## src/rtl/lock_access_sequencer_if.sv

```systemverilog
// Front-panel / datapath signal bundle for lock_access_sequencer.
// master: front panel + datapath side (drives buttons and LOCK_IN, observes strobes).
// slave : the sequencer (observes buttons and LOCK_IN, drives strobes and status).
//   OPEN_BTN/CLOSE_BTN/SET_BTN : raw button levels
//   KEY_ACT                    : any digit key pressed (activity)
//   LOCK_IN                    : datapath LOCK flag
//   OPEN_P/CLOSE_P/SET_P       : one-cycle strobes to the datapath
//   LOCKOUT/ALARM/FAIL_CNT     : status
interface lock_access_sequencer_if #(
    parameter int unsigned MAX_TRIES = 3
);
    localparam int unsigned CNT_W = $clog2(MAX_TRIES + 1);

    logic             OPEN_BTN;
    logic             CLOSE_BTN;
    logic             SET_BTN;
    logic             KEY_ACT;
    logic             LOCK_IN;
    logic             OPEN_P;
    logic             CLOSE_P;
    logic             SET_P;
    logic             LOCKOUT;
    logic             ALARM;
    logic [CNT_W-1:0] FAIL_CNT;

    modport master (
        output OPEN_BTN, CLOSE_BTN, SET_BTN, KEY_ACT, LOCK_IN,
        input  OPEN_P, CLOSE_P, SET_P, LOCKOUT, ALARM, FAIL_CNT
    );

    modport slave (
        input  OPEN_BTN, CLOSE_BTN, SET_BTN, KEY_ACT, LOCK_IN,
        output OPEN_P, CLOSE_P, SET_P, LOCKOUT, ALARM, FAIL_CNT
    );
endinterface

```

## src/rtl/lock_access_sequencer.sv

```systemverilog
// Keypad lock access sequencer: converts raw OPEN/CLOSE/SET button levels into
// single-cycle strobes for the lock datapath, counts consecutive failed opens,
// enforces a timed lockout after MAX_TRIES failures and auto-relocks after idle time.
// Ports:
//   CLK   : clock, posedge
//   RESET : synchronous active-high reset
//   bus   : lock_access_sequencer_if.slave (buttons, KEY_ACT, LOCK_IN in;
//           OPEN_P/CLOSE_P/SET_P strobes, LOCKOUT, ALARM, FAIL_CNT out)
// Build option: define LOCK_ACCESS_ALARM_EN to replace the timed lockout with a
// sticky ALARM state that only RESET clears.
module lock_access_sequencer #(
    parameter int unsigned MAX_TRIES         = 3,
    parameter int unsigned PENALTY_CYCLES    = 1000,
    parameter int unsigned AUTO_CLOSE_CYCLES = 5000,
    parameter int unsigned TMR_W             = 16
) (
    input logic                    CLK,
    input logic                    RESET,
    lock_access_sequencer_if.slave bus
);
    localparam int unsigned CNT_W = $clog2(MAX_TRIES + 1);

    typedef enum logic [2:0] {
        ST_IDLE     = 3'd0,
        ST_CHECK    = 3'd1,
        ST_UNLOCKED = 3'd2,
        ST_PENALTY  = 3'd3
`ifdef LOCK_ACCESS_ALARM_EN
        , ST_ALARM  = 3'd4
`endif
    } state_t;

    state_t           state_q, state_d;
    logic [TMR_W-1:0] timer_q, timer_d;
    logic [CNT_W-1:0] fail_q, fail_d, fail_inc;
    logic             open_q, close_q, set_q;
    logic             open_d, close_d, set_d;
    logic             lockout_q, lockout_d;
    logic             open_btn_q, close_btn_q, set_btn_q;
    logic             open_edge, close_edge, set_edge;
`ifdef LOCK_ACCESS_ALARM_EN
    logic             alarm_q, alarm_d;
`endif

    // 0->1 button transitions
    assign open_edge  = bus.OPEN_BTN  & ~open_btn_q;
    assign close_edge = bus.CLOSE_BTN & ~close_btn_q;
    assign set_edge   = bus.SET_BTN   & ~set_btn_q;

    // Next state, counters and strobes; timers expire on the cycle they step 1 -> 0
    always_comb begin
        state_d  = state_q;
        timer_d  = timer_q;
        fail_d   = fail_q;
        open_d   = 1'b0;
        close_d  = 1'b0;
        set_d    = 1'b0;
        fail_inc = (fail_q == CNT_W'(MAX_TRIES)) ? fail_q : fail_q + CNT_W'(1);

        case (state_q)
            ST_IDLE: begin
                if (close_edge) begin
                    close_d = 1'b1;
                    timer_d = '0;
                end else if (open_edge) begin
                    open_d  = 1'b1;
                    state_d = ST_CHECK;
                end
            end
            ST_CHECK: begin
                if (close_edge) begin
                    close_d = 1'b1;
                    timer_d = '0;
                    state_d = ST_IDLE;
                end else if (bus.LOCK_IN) begin
                    fail_d  = '0;
                    timer_d = TMR_W'(AUTO_CLOSE_CYCLES);
                    state_d = ST_UNLOCKED;
                end else begin
                    fail_d = fail_inc;
                    if (fail_inc == CNT_W'(MAX_TRIES)) begin
`ifdef LOCK_ACCESS_ALARM_EN
                        state_d = ST_ALARM;
`else
                        timer_d = TMR_W'(PENALTY_CYCLES);
                        state_d = ST_PENALTY;
`endif
                    end else begin
                        state_d = ST_IDLE;
                    end
                end
            end
            ST_UNLOCKED: begin
                if (close_edge) begin
                    close_d = 1'b1;
                    timer_d = '0;
                    state_d = ST_IDLE;
                end else begin
                    set_d = set_edge;
                    if (bus.KEY_ACT || set_edge) begin
                        timer_d = TMR_W'(AUTO_CLOSE_CYCLES);
                    end else if (AUTO_CLOSE_CYCLES != 0) begin
                        if (timer_q <= TMR_W'(1)) begin
                            close_d = 1'b1;
                            timer_d = '0;
                            state_d = ST_IDLE;
                        end else begin
                            timer_d = timer_q - TMR_W'(1);
                        end
                    end
                end
            end
            ST_PENALTY: begin
                close_d = close_edge;
                if (timer_q <= TMR_W'(1)) begin
                    timer_d = '0;
                    fail_d  = '0;
                    state_d = ST_IDLE;
                end else begin
                    timer_d = timer_q - TMR_W'(1);
                end
            end
`ifdef LOCK_ACCESS_ALARM_EN
            ST_ALARM: begin
                state_d = ST_ALARM;
            end
`endif
            default: begin
                state_d = ST_IDLE;
                timer_d = '0;
            end
        endcase

`ifdef LOCK_ACCESS_ALARM_EN
        alarm_d   = (state_d == ST_ALARM);
        lockout_d = (state_d == ST_PENALTY) || (state_d == ST_ALARM);
`else
        lockout_d = (state_d == ST_PENALTY);
`endif
    end

    // State, counters, registered outputs and button history
    always_ff @(posedge CLK) begin
        if (RESET) begin
            state_q     <= ST_IDLE;
            timer_q     <= '0;
            fail_q      <= '0;
            open_q      <= 1'b0;
            close_q     <= 1'b0;
            set_q       <= 1'b0;
            lockout_q   <= 1'b0;
            open_btn_q  <= 1'b0;
            close_btn_q <= 1'b0;
            set_btn_q   <= 1'b0;
`ifdef LOCK_ACCESS_ALARM_EN
            alarm_q     <= 1'b0;
`endif
        end else begin
            state_q     <= state_d;
            timer_q     <= timer_d;
            fail_q      <= fail_d;
            open_q      <= open_d;
            close_q     <= close_d;
            set_q       <= set_d;
            lockout_q   <= lockout_d;
            open_btn_q  <= bus.OPEN_BTN;
            close_btn_q <= bus.CLOSE_BTN;
            set_btn_q   <= bus.SET_BTN;
`ifdef LOCK_ACCESS_ALARM_EN
            alarm_q     <= alarm_d;
`endif
        end
    end

    assign bus.OPEN_P   = open_q;
    assign bus.CLOSE_P  = close_q;
    assign bus.SET_P    = set_q;
    assign bus.LOCKOUT  = lockout_q;
    assign bus.FAIL_CNT = fail_q;
`ifdef LOCK_ACCESS_ALARM_EN
    assign bus.ALARM    = alarm_q;
`else
    assign bus.ALARM    = 1'b0;
`endif
endmodule

```

## src/flat_wrapper.sv

```systemverilog
// flat-port wrapper written by rule: the top's interface ports become plain ports
module lock_access_sequencer_flat 
#(
    parameter int unsigned MAX_TRIES         = 3,
    parameter int unsigned PENALTY_CYCLES    = 1000,
    parameter int unsigned AUTO_CLOSE_CYCLES = 5000,
    parameter int unsigned TMR_W             = 16
)
  (CLK, RESET, bus_OPEN_BTN, bus_CLOSE_BTN, bus_SET_BTN, bus_KEY_ACT, bus_LOCK_IN, bus_OPEN_P, bus_CLOSE_P, bus_SET_P, bus_LOCKOUT, bus_ALARM, bus_FAIL_CNT);
  lock_access_sequencer_if #(.MAX_TRIES(MAX_TRIES)) bus_i ();
  input logic CLK;
  input logic RESET;
  input wire logic [$bits(bus_i.OPEN_BTN)-1:0] bus_OPEN_BTN;
  input wire logic [$bits(bus_i.CLOSE_BTN)-1:0] bus_CLOSE_BTN;
  input wire logic [$bits(bus_i.SET_BTN)-1:0] bus_SET_BTN;
  input wire logic [$bits(bus_i.KEY_ACT)-1:0] bus_KEY_ACT;
  input wire logic [$bits(bus_i.LOCK_IN)-1:0] bus_LOCK_IN;
  output wire logic [$bits(bus_i.OPEN_P)-1:0] bus_OPEN_P;
  output wire logic [$bits(bus_i.CLOSE_P)-1:0] bus_CLOSE_P;
  output wire logic [$bits(bus_i.SET_P)-1:0] bus_SET_P;
  output wire logic [$bits(bus_i.LOCKOUT)-1:0] bus_LOCKOUT;
  output wire logic [$bits(bus_i.ALARM)-1:0] bus_ALARM;
  output wire logic [$bits(bus_i.FAIL_CNT)-1:0] bus_FAIL_CNT;
  assign bus_i.OPEN_BTN = bus_OPEN_BTN;
  assign bus_i.CLOSE_BTN = bus_CLOSE_BTN;
  assign bus_i.SET_BTN = bus_SET_BTN;
  assign bus_i.KEY_ACT = bus_KEY_ACT;
  assign bus_i.LOCK_IN = bus_LOCK_IN;
  assign bus_OPEN_P = bus_i.OPEN_P;
  assign bus_CLOSE_P = bus_i.CLOSE_P;
  assign bus_SET_P = bus_i.SET_P;
  assign bus_LOCKOUT = bus_i.LOCKOUT;
  assign bus_ALARM = bus_i.ALARM;
  assign bus_FAIL_CNT = bus_i.FAIL_CNT;
  lock_access_sequencer #(.MAX_TRIES(MAX_TRIES), .PENALTY_CYCLES(PENALTY_CYCLES), .AUTO_CLOSE_CYCLES(AUTO_CLOSE_CYCLES), .TMR_W(TMR_W)) u_core (.CLK(CLK), .RESET(RESET), .bus(bus_i));
endmodule
```

## config.mk

```make
export PLATFORM = asap7
export DESIGN_NAME = lock_access_sequencer_flat
export DESIGN_NICKNAME = d
export VERILOG_FILES = /design/src/rtl/lock_access_sequencer_if.sv /design/src/rtl/lock_access_sequencer.sv /design/src/flat_wrapper.sv
export SDC_FILE = /design/constraint.sdc
export NUM_CORES = 1
export LEC_CHECK = 0
export BUFFER_PORTS_ARGS = -buffer_cell BUFx2_ASAP7_75t_R
export CAP_MARGIN = 15
export CELL_PAD_IN_SITES_DETAIL_PLACEMENT = 1
export CELL_PAD_IN_SITES_GLOBAL_PLACEMENT = 2
export CORE_MARGIN = 1.5
export CORE_UTILIZATION = 42
export CORNER = TC
export CTS_CLUSTER_SIZE = 12
export DETAILED_ROUTE_END_ITERATION = 12
export PLACE_DENSITY_LB_ADDON = 0.1
export SLEW_MARGIN = 20
export SYNTH_ARGS = -nofsm -noshare
export SYNTH_HDL_FRONTEND = slang
export SYNTH_SLANG_ARGS = --single-unit
```

## constraint.sdc

```tcl
# times in ps, capacitances in fF
create_clock -name CLK -period 760 [get_ports CLK]
set_input_delay 114 -clock CLK [delete_from_list [all_inputs] [get_ports CLK]]
set_output_delay 114 -clock CLK [all_outputs]
set_load 3 [all_outputs]
```

* After elaboration in Yosys (flattened, before gate mapping)
Index checks and enable logic that the tools add are counted.
Storage, ports and cells: register bits after elaboration 28, latch bits 0, memory bits (writable) 0, ROM bits 0, bits of input ports 7, output and inout port bits 7, logic and storage cells 67, memories kept 0
Cells by class: add/subtract/negate cells 2, multipliers 0, div/mod/pow operators 0, order comparisons 1, eq/ne operators 10, shift-type cells 0, mux-type cells 28, bitwise logic cells 8, reduce and logical (&&, ||, !) cells 8
Operators with widths (count):
- $mux W16 | 7
- $pmux W16 S4 | 1
- $mux W3 | 7
- $le A16 B1 Y1 const B | 1
- $sub A16 B1 Y16 const B | 1
- $pmux W3 S4 | 1
- $mux W2 | 5
- $eq A3 B2 Y1 const B | 3
- $reduce_or A3 Y1 | 2
- $mux W1 | 5
- $not A1 Y1 | 5
- $eq A2 B2 Y1 const B | 2
- $ne A2 B1 Y1 const B | 2
- $ne A4 B2 Y1 const B | 1
- $pmux W2 S2 | 1
- $and A1 B1 Y1 | 3
- $eq A3 B1 Y1 const B | 1
- $logic_not A3 Y1 | 1
- $pmux W1 S3 | 1
- $reduce_and A3 Y1 | 1
- $add A2 B1 Y2 const B | 1
- $ne A2 B2 Y1 const B | 1
- $reduce_and A2 Y1 | 1
- $reduce_bool A2 Y1 | 1
- 2 further kinds | 2

* Logic depth before layout (Yosys ltp)
Gate-level depths: netlist (run 1).
depth in word-level cells 8, mapped depth 6, mapped depth without buffers 5

* Worst setup path after synthesis (run 1)
Ideal clock, no wire load.
kind input to register, start input port bus_CLOSE_BTN, end register u_core.timer_q[14], setup time 17.5 ps, arrival time 284.9 ps, required time 742.5 ps, path slack 457.7 ps, cell stages on the path 5, path buffers 0, cell sequence NAND2x1 -> NAND2x1 -> NOR2x1 -> OA21x2 -> OA21x2
Between the ends: longest elaborated chain between the ends 3, elaborated cells between the ends (all ways) 7, classes of those cells eq/ne (2); mux (3); bitwise (1); reduce/logical (1)
Ends and longest elaborated chain:
- start, declared | RTL line flat_wrapper.sv:14 | input wire logic [$bits(bus_i.CLOSE_BTN)-1:0] bus_CLOSE_BTN;
- $and A1 B1 Y1 * | RTL line lock_access_sequencer.sv:47 | assign close_edge = bus.CLOSE_BTN & ~close_btn_q;
- $mux W16 (tied with other cells) | RTL line lock_access_sequencer.sv:94 | if (close_edge) begin
- $pmux W16 S4 or $reduce_and A2 Y1 (tied branches)
- end signal, assigned | RTL line lock_access_sequencer.sv:160 | timer_q <= timer_d;
- end, declared | RTL line lock_access_sequencer.sv:34 | logic [TMR_W-1:0] timer_q, timer_d;
Every way passes the cells marked *; elsewhere a longest branch is shown, timed or not. A chain may end at the register's enable or synchronous reset.

* Final worst setup path (run 1)
Same ends and word-level chain as after synthesis.

==> impl_metrics.csv, run 1 <==
group,metric,value,unit
detailed_routing,first_iter_violations,39,
pwr,p_per_area,3950,nW/um2
sta,hold_viol_final,0,
sta,period_share,0.392,
detailed_routing,first_pass_iters,3,
placement,dp_cells,219,
yosys,synthFlopType,"DFFHQNx1",
detailed_routing,wl_m3,202,um
grt,grt_max_degree,17,
clock_tree,post-cts-setup-buffers,0,
pwr,ir_worst_vdd,0.000786,V
yosys,syn_inst,162,
pwr,leakage,0.0202,uW
clock_tree,ctsHtreeMaxLevel,1,
detailed_routing,wl,418,um
yosys,syn_area,21.7,um2
detailed_routing,topRoutingLayerUsed,"M5",
detailed_routing,via_count,1449,
sta,fmax,3360,MHz
worst_setup_path,startpoint_type,"primary input",
worst_setup_path,ff2ff_path_depth,5,
clock_tree,hold_buffers,0,
sta,hold_ws,59.2,ps
sta,rsz0062_at_grt,"false",
cells_and_area,drive_gt1_frac,0.339,
detailed_routing,wire_per_inst,1.87,um
job,cap_violations,0,
yosys,synth.area.top_cells,"DFFHQNx1, AOI21x1, AND3x1",
floorplan,num_rows,26,
detailed_routing,ant_nets,0,
placement,dp_hpwl,315,um
placement,gp_congestion,0.526,
clock_tree,clkTransAtPathRegs,47,ps
yosys,syn_nets,169,
worst_hold_path,whs_path_depth,1,
yosys,async_reset_ff_frac,0,
yosys,synth_most_common_cell,"DFFHQNx1",
clock_tree,cts_tree,"done",
grt,grtUsageTotal,0.0518,
floorplan,die_y,10.2,um
yosys,yosys.area.top_type_share,0.363,
grt,grt_pass1_vias,1448,
sta,worst_pin_slew,90.3,ps
sta,maxSlewViolCount,0,
clock_tree,cts_buffer_depth,2,
clock_tree,cts-resized-gates,0,
worst_hold_path,min_to,"u_core.bus.OPEN_P",
cells_and_area,fillers,338,
yosys,yosysSeqAreaShare,0.363,
yosys,ys.warnings.count,1,
worst_setup_path,critical_path_class,"primary input to flip-flop",
sta,setup_viol,0,
cells_and_area,syn2layout_area_growth,10.2,%
detailed_routing,wl_m4,16,um
worst_setup_path,crit_arrival,339,ps
clock_tree,clkLatencyLatePin,52,ps
cells_and_area,final_cell_count_no_fill,223,
worst_hold_path,hold_class,"flip-flop to flip-flop",
sta,finalCriticalPeriod,298,ps
cells_and_area,diodes,0,
floorplan,chipWidth,10.2,um
worst_setup_path,regToRegEndpoint,"u_core.timer_q[15]",
yosys,syn_area_per_cell,0.134,um2
grt,overflow,0,
detailed_routing,vias_per_cell,6.50,
worst_setup_path,reg2reg_from,"u_core.close_btn_q",
clock_tree,cts_buffers,3,
yosys,yosys_register_bits,27,
clock_tree,root_buffer,"BUFx2",
worst_setup_path,crit_fanout,10,
worst_setup_path,cp-end-kind,"flip-flop",
detailed_routing,drc_errors,0,
cells_and_area,layout.nets,179,
detailed_routing,wl_m2,187,um
placement,numPortBuffers,12,
floorplan,start_util,0.433,
sta,setup_tns,0,ps
yosys,ys_types,33,
worst_setup_path,reg2reg_slack,470,ps
sta,fin_worst_skew,5.00,ps
worst_setup_path,cp.required,802,ps
pwr,total_power,94.3,uW
worst_hold_path,hold_path_startpoint,"u_core.open_btn_q",
yosys,synthTopCellsByCount,"DFFHQNx1, AND3x1, AO21x1, INVx1, NAND2x1",
status,status,"complete, no violations",
floorplan,num_io_pins,14,
grt,grt_pass1_wl,676,um
sta,slew_headroom,0.718,
floorplan,die-area,104,um2
yosys,yosysTopAreaCell,"DFFHQNx1",
clock_tree,cts.sinks,27,
floorplan,design.core.area,50.0,um2
[per-layer routing]
metal	vias to the layer above	track usage
M3	36	0.104
M7	-	0
M2	802	0.119
M4	15	0.0124
M6	0	0
M1	596	-
M5	0	0.0145
[worst max-delay path by stage]
stage                              from                  to  slack [ps]  cells after the start
final                     bus_CLOSE_BTN  u_core.timer_q[14]         462                      6
after detailed placement  bus_CLOSE_BTN  u_core.timer_q[14]         403                      6
after floorplan           bus_CLOSE_BTN  u_core.timer_q[14]         458                      5
after global placement    bus_CLOSE_BTN  u_core.timer_q[14]         409                      6
after global routing      bus_CLOSE_BTN  u_core.timer_q[14]         456                      6
after CTS                 bus_CLOSE_BTN  u_core.timer_q[14]         463                      6
[cell families (layout without fill, tap and decap cells)]
kind of cell	after synthesis	after routing	share of synthesized area
AND/OR/NAND/NOR	58	58	0.262
flip-flops	27	27	0.363
buffers and inverters	19	28	0.0518
AO/OA/AOI/OAI	49	49	0.262
XOR/XNOR	8	8	0.0592
other	1	1	0.00202
[worst max-delay path, cell delays in order]
cell and delay, ps:
BUFx2 21, NAND2x1 43, NAND2x1 40, NOR2x1 53, OA21x2 42, OA21x2 23
[where the power goes]
group          internal, uW  switching (uW)
Sequential             44.5            2.63
Clock                  9.63            13.0
Combinational          12.7            11.8
Total                  66.9            27.4
[flip-flops by register name (all words and copies together), names as in the netlist]
signal	flops
u_core.timer_q	16
u_core.bus.FAIL_CNT	2
u_core.state_q	2
u_core.bus.CLOSE_P	1
u_core.bus.LOCKOUT	1
u_core.bus.OPEN_P	1
u_core.bus.SET_P	1
u_core.close_btn_q	1
u_core.open_btn_q	1
u_core.set_btn_q	1
[through the flow]
stage | setup WS (ps) | instance area [um2] | utilization
floorplan | 458 | 21.7 | -
global placement | 409 | 23.5 | 0.469
detailed placement | 403 | 23.5 | 0.469
CTS | 463 | 23.9 | 0.478
global route | 456 | 23.9 | 0.478
finish | 462 | 23.9 | 0.478
[area by class of cell]
cell class | count | area (um2) | area share
repair buffers | 12 | 0.875 | 0.0366
inverters | 12 | 0.525 | 0.0220
multi-input cells | 115 | 12.6 | 0.529
well taps | 52 | 1.52 | 0.0635
tie cells | 1 | 0.0437 | 0.00183
flip-flops and latches | 27 | 7.87 | 0.329
clock buffers | 4 | 0.423 | 0.0177
[cell usage in the layout, fill, tap and decap left out, types with 2 or more instances in the layout]
cell type | Yosys | layout
XOR2x2 | 4 | 4
OR4x1 | 2 | 2
AND5x1 | 2 | 2
NOR2x1 | 4 | 4
OR2x2 | 5 | 5
XNOR2x2 | 4 | 4
DFFHQNx1 | 27 | 27
AND3x1 | 12 | 12
AO221x1 | 3 | 3
AOI21x1 | 11 | 11
OA211x2 | 6 | 6
INVx1 | 12 | 12
NAND2x1 | 12 | 12
OA21x2 | 9 | 9
AND2x2 | 8 | 8
AND4x1 | 5 | 5
AO21x1 | 12 | 12
BUFx2 | 5 | 15
AOI211x1 | 2 | 2
OAI21x1 | 2 | 2
OR3x1 | 3 | 3
(Power assumes the default switching activity.)
==> run 2, diff against run 1 <==
--- a/config.mk
+++ b/config.mk
@@ -10,7 +10,7 @@
 export CELL_PAD_IN_SITES_DETAIL_PLACEMENT = 1
 export CELL_PAD_IN_SITES_GLOBAL_PLACEMENT = 2
 export CORE_MARGIN = 1.5
-export CORE_UTILIZATION = 42
+export CORE_UTILIZATION = 39
 export CORNER = TC
 export CTS_CLUSTER_SIZE = 12
 export DETAILED_ROUTE_END_ITERATION = 12
==> constraint.sdc (replaced) <==
# times in ps, capacitances in fF
create_clock -name CLK -period 300 [get_ports CLK]
set_input_delay 45 -clock CLK [delete_from_list [all_inputs] [get_ports CLK]]
set_output_delay 45 -clock CLK [all_outputs]
set_load 3 [all_outputs]
==> impl_metrics.csv, run 2 (synthesized netlist as in run 1, its figures left out) <==
group,metric,value,unit
detailed_routing,wl_m4,18,um
worst_setup_path,critPathTopFamily,"compound AO/OA/AOI/OAI gates",
floorplan,chipWidth,10.5,um
floorplan,design.core.area,53.9,um2
grt,m4_usage,0.0153,
clock_tree,cts.sinks,27,
worst_setup_path,max_stage_delay,76,ps
detailed_routing,drc_errors,0,
worst_hold_path,min_to,"u_core.set_btn_q",
floorplan,die-area,109,um2
worst_setup_path,critPathSlowestCell,"DFFHQNx1",
worst_setup_path,crit_arrival,329,ps
pwr,ir_worst_vdd,0.00207,V
cells_and_area,layout_common_cells,"DFFHQNx1, BUFx2",
detailed_routing,wl_m2,197,um
sta,rsz0062_at_grt,"false",
floorplan,num_rows,27,
cells_and_area,register_area,7.87,um2
worst_setup_path,ff2ff_path_depth,5,
sta,slew_headroom,0.718,
cells_and_area,syn2layout_area_growth,13.9,%
cells_and_area,largest_register_ffs,16,
detailed_routing,via_count,1555,
grt,grt_pass1_vias,1472,
worst_setup_path,critical_path_class,"flip-flop to flip-flop",
floorplan,start_util,0.402,
worst_setup_path,startpoint_type,"flip-flop",
worst_hold_path,whs_path_depth,2,
clock_tree,ctsHtreeMaxLevel,1,
clock_tree,cts_tree,"done",
sta,finalCriticalPeriod,269,ps
grt,overflow,0,
worst_hold_path,hold_path_startpoint,"bus_SET_BTN",
clock_tree,cts-resized-gates,0,
grt,top_usage_layer,"M2",
sta,period_share,0.898,
placement,gp_congestion,0.510,
clock_tree,clkLatencyLatePin,53,ps
sta,fin_worst_skew,4.75,ps
cells_and_area,fillers,357,
cells_and_area,final_common_cell,"DFFHQNx1",
clock_tree,hold_buffers,0,
pwr,total_power,231,uW
detailed_routing,vias_per_cell,6.62,
clock_tree,clkTransAtPathRegs,47,ps
sta,setup_tns,0,ps
pwr,leakage,0.0215,uW
worst_setup_path,reg2reg_slack,31,ps
cells_and_area,layout.nets,189,
cells_and_area,regMostFlops,"u_core.timer_q",
grt,use_m3,0.105,
grt,grt_pass1_wl,728,um
cells_and_area,drive_gt1_frac,0.376,
detailed_routing,wire_per_inst,1.92,um
placement,numPortBuffers,12,
grt,grtUsageTotal,0.0515,
job,cap_violations,0,
detailed_routing,first_pass_iters,3,
grt,grt_max_degree,16,
status,status,"complete, no violations",
worst_setup_path,cp-end-kind,"flip-flop",
worst_setup_path,cp.required,359,ps
placement,place_area,24.4,um2
worst_setup_path,crit_fanout,8,
sta,hold_viol_final,0,
floorplan,die_y,10.5,um
worst_setup_path,reg2reg_from,"u_core.timer_q[13]",
floorplan,num_io_pins,14,
placement,dp_hpwl,339,um
grt,m2_usage,0.118,
worst_setup_path,regToRegEndpoint,"u_core.timer_q[10]",
detailed_routing,ant_nets,0,
detailed_routing,wl,452,um
sta,fmax,3710,MHz
clock_tree,cts_buffer_depth,2,
detailed_routing,first_iter_violations,42,
pwr,p_per_area,9360,nW/um2
sta,maxSlewViolCount,0,
clock_tree,root_buffer,"BUFx2",
clock_tree,cts_buffers,3,
cells_and_area,diodes,0,
sta,worst_pin_slew,90.4,ps
clock_tree,post-cts-setup-buffers,0,
detailed_routing,wl_m3,227,um
worst_hold_path,hold_class,"primary input to flip-flop",
cells_and_area,finish.instance_area,24.7,um2
worst_setup_path,crit_chain,"AND3x4, AND5x2, AOI21x1, OA211x2, AO221x2",
cells_and_area,multi_input_area,12.6,um2
sta,setup_viol,0,
worst_setup_path,crit_buf_inv,0,
cells_and_area,final_util,0.458,
## run 2: worst max path at each step
stage / slack, ps / depth (start not counted) / endpoint / from
floorplan: 43 / 5 / u_core.timer_q[14] / u_core.close_btn_q
global placement: 34 / 5 / u_core.timer_q[10] / u_core.timer_q[13]
detailed placement: 30 / 5 / u_core.timer_q[10] / u_core.timer_q[13]
CTS: 32 / 5 / u_core.timer_q[10] / u_core.timer_q[13]
global route: 24 / 5 / u_core.timer_q[10] / u_core.timer_q[13]
finish: 31 / 5 / u_core.timer_q[10] / u_core.timer_q[13]
## run 2: power by group
part           total (uW)  leakage, uW  switching, uW  internal (uW)
combinational        66.4       0.0153           31.8           34.5
clock                46.8     0.000273           33.1           13.7
sequential            118      0.00600           5.36            113
total                 231       0.0215           70.3            161
## run 2: through the flow
stage	hold slack [ps]	std cells	setup slack, ps
after floorplan	51.0	162	42.7
final	5.26	235	30.5
after global routing	2.47	235	24.0
after CTS	4.69	235	31.6
after detailed placement	59.2	231	30.1
after global placement	60.2	231	34.3
## run 2: cell type report
type	count	share of cell area
tie cells	1	0.00177
clock buffers	4	0.0118
repair buffers	22	0.0708
multi-input cells	115	0.512
inverters	12	0.0213
well taps	54	0.0638
flip-flops and latches	27	0.319
## run 2: layer usage
| layer | vias to the layer above | share of wire |
|---|---|---|
| M1 | 616 | - |
| M2 | 870 | 0.44 |
| M3 | 57 | 0.50 |
| M4 | 12 | 0.040 |
| M5 | 0 | 0.020 |
| M6 | 0 | 0 |
| M7 | - | 0 |
==> run 3, diff against run 2 <==
--- a/config.mk
+++ b/config.mk
@@ -14,7 +14,7 @@
 export CORNER = TC
 export CTS_CLUSTER_SIZE = 12
 export DETAILED_ROUTE_END_ITERATION = 12
-export PLACE_DENSITY_LB_ADDON = 0.1
+export PLACE_DENSITY_LB_ADDON = 0.15
 export SLEW_MARGIN = 20
 export SYNTH_ARGS = -nofsm -noshare
 export SYNTH_HDL_FRONTEND = slang
==> impl_metrics.csv, run 3 (synthesized netlist as in run 1, its figures left out) <==
group,metric,value,unit
pwr,total_power,242,uW
placement,place_area,24.3,um2
cells_and_area,syn2layout_area_growth,14.1,%
detailed_routing,vias_per_cell,6.91,
detailed_routing,wl_m2,186,um
floorplan,design.core.area,53.9,um2
grt,grt_max_degree,16,
clock_tree,cts-resized-gates,0,
sta,worst_pin_slew,90.3,ps
sta,rsz0062_at_grt,"false",
worst_hold_path,hold_class,"primary input to flip-flop",
placement,gp_congestion,0.521,
worst_setup_path,critical_path_class,"flip-flop to flip-flop",
detailed_routing,wl_m3,226,um
sta,period_share,0.914,
clock_tree,cts.sinks,27,
clock_tree,post-cts-setup-buffers,0,
floorplan,num_rows,27,
worst_setup_path,cp-end-kind,"flip-flop",
sta,fmax,3650,MHz
floorplan,num_io_pins,14,
floorplan,die_y,10.5,um
clock_tree,clkLatencyLatePin,53,ps
sta,finalCriticalPeriod,274,ps
detailed_routing,first_iter_violations,29,
sta,fin_worst_skew,5.36,ps
cells_and_area,layout_common_cells,"DFFHQNx1, BUFx2",
cells_and_area,final_common_cell,"DFFHQNx1",
worst_setup_path,startpoint_type,"flip-flop",
cells_and_area,drive_gt1_frac,0.372,
pwr,p_per_area,9800,nW/um2
sta,setup_tns,0,ps
detailed_routing,ant_nets,0,
detailed_routing,wire_per_inst,1.94,um
pwr,leakage,0.0215,uW
placement,dp_hpwl,347,um
floorplan,die-area,109,um2
clock_tree,cts_buffers,3,
clock_tree,hold_buffers,0,
worst_setup_path,cp.required,355,ps
detailed_routing,wl,454,um
detailed_routing,wl_m4,30,um
clock_tree,root_buffer,"BUFx2",
clock_tree,ctsHtreeMaxLevel,1,
cells_and_area,diodes,0,
cells_and_area,layout.nets,188,
grt,grtUsageTotal,0.0511,
worst_setup_path,crit_fanout,12,
detailed_routing,via_count,1617,
status,status,"complete, no violations",
placement,numPortBuffers,12,
detailed_routing,first_pass_iters,3,
detailed_routing,drc_errors,0,
cells_and_area,finish.instance_area,24.7,um2
sta,setup_viol,0,
floorplan,start_util,0.402,
clock_tree,cts_tree,"done",
job,cap_violations,0,
grt,grt_pass1_vias,1551,
clock_tree,cts_buffer_depth,2,
sta,maxSlewViolCount,0,
grt,grt_pass1_wl,736,um
pwr,ir_worst_vdd,0.00191,V
clock_tree,clkTransAtPathRegs,48,ps
cells_and_area,largest_register_ffs,16,
sta,hold_viol_final,0,
cells_and_area,regMostFlops,"u_core.timer_q",
sta,slew_headroom,0.718,
grt,overflow,0,
worst_setup_path,crit_arrival,329,ps
floorplan,chipWidth,10.5,um
## run 3: area by class of cell
class                           instances  area, um2
Multi-Input combinational cell        115       12.6
Inverter                               12      0.525
Timing Repair Buffer                   21       1.66
Tap cell                               54       1.57
Fill cell                             347       29.2
Tie cell                                1     0.0437
Sequential cell                        27       7.87
Clock buffer                            4      0.423
## run 3: final timing paths
path	cells after the start	slack, ps	to	from
min	2	5	u_core.open_btn_q	bus_OPEN_BTN
min reg2reg	1	60	u_core.bus.OPEN_P	u_core.open_btn_q
max	5	26	u_core.timer_q[10]	u_core.state_q[1]
max reg2reg	5	26	u_core.timer_q[10]	u_core.state_q[1]
## run 3: metrics by stage
step           worst slack [ps]   util  hold WS (ps)  std cells
6_report                   25.9  0.459          5.13        234
5_1_grt                    19.7  0.459          3.81        234
4_1_cts                    29.2  0.459          5.42        234
3_5_place_dp               29.6  0.451          59.1        230
3_3_place_gp               33.7  0.451          60.3        230
2_1_floorplan              42.7      -          51.0        162
## run 3: routing by layer
layer | global-route usage | part of all wire
M2 | 0.116 | 0.41
M3 | 0.107 | 0.50
M4 | 0.0120 | 0.066
M5 | 0.0113 | 0.024
M6 | 0 | 0
M7 | 0 | 0
## run 3: power breakdown
part	switching [uW]	internal, uW	leakage [uW]	total [uW]
combinational	31.4	34.6	0.0150	66.0
clock	33.4	24.4	0.000512	57.8
sequential	5.89	113	0.00600	119
total	70.6	172	0.0215	242
## run 3: worst max-delay path: stages (launching register included)
cell and delay, ps:
DFFHQNx1 97, AO31x2 45, AO21x1 22, AOI21x1 25
OA211x2 49, AO221x2 36
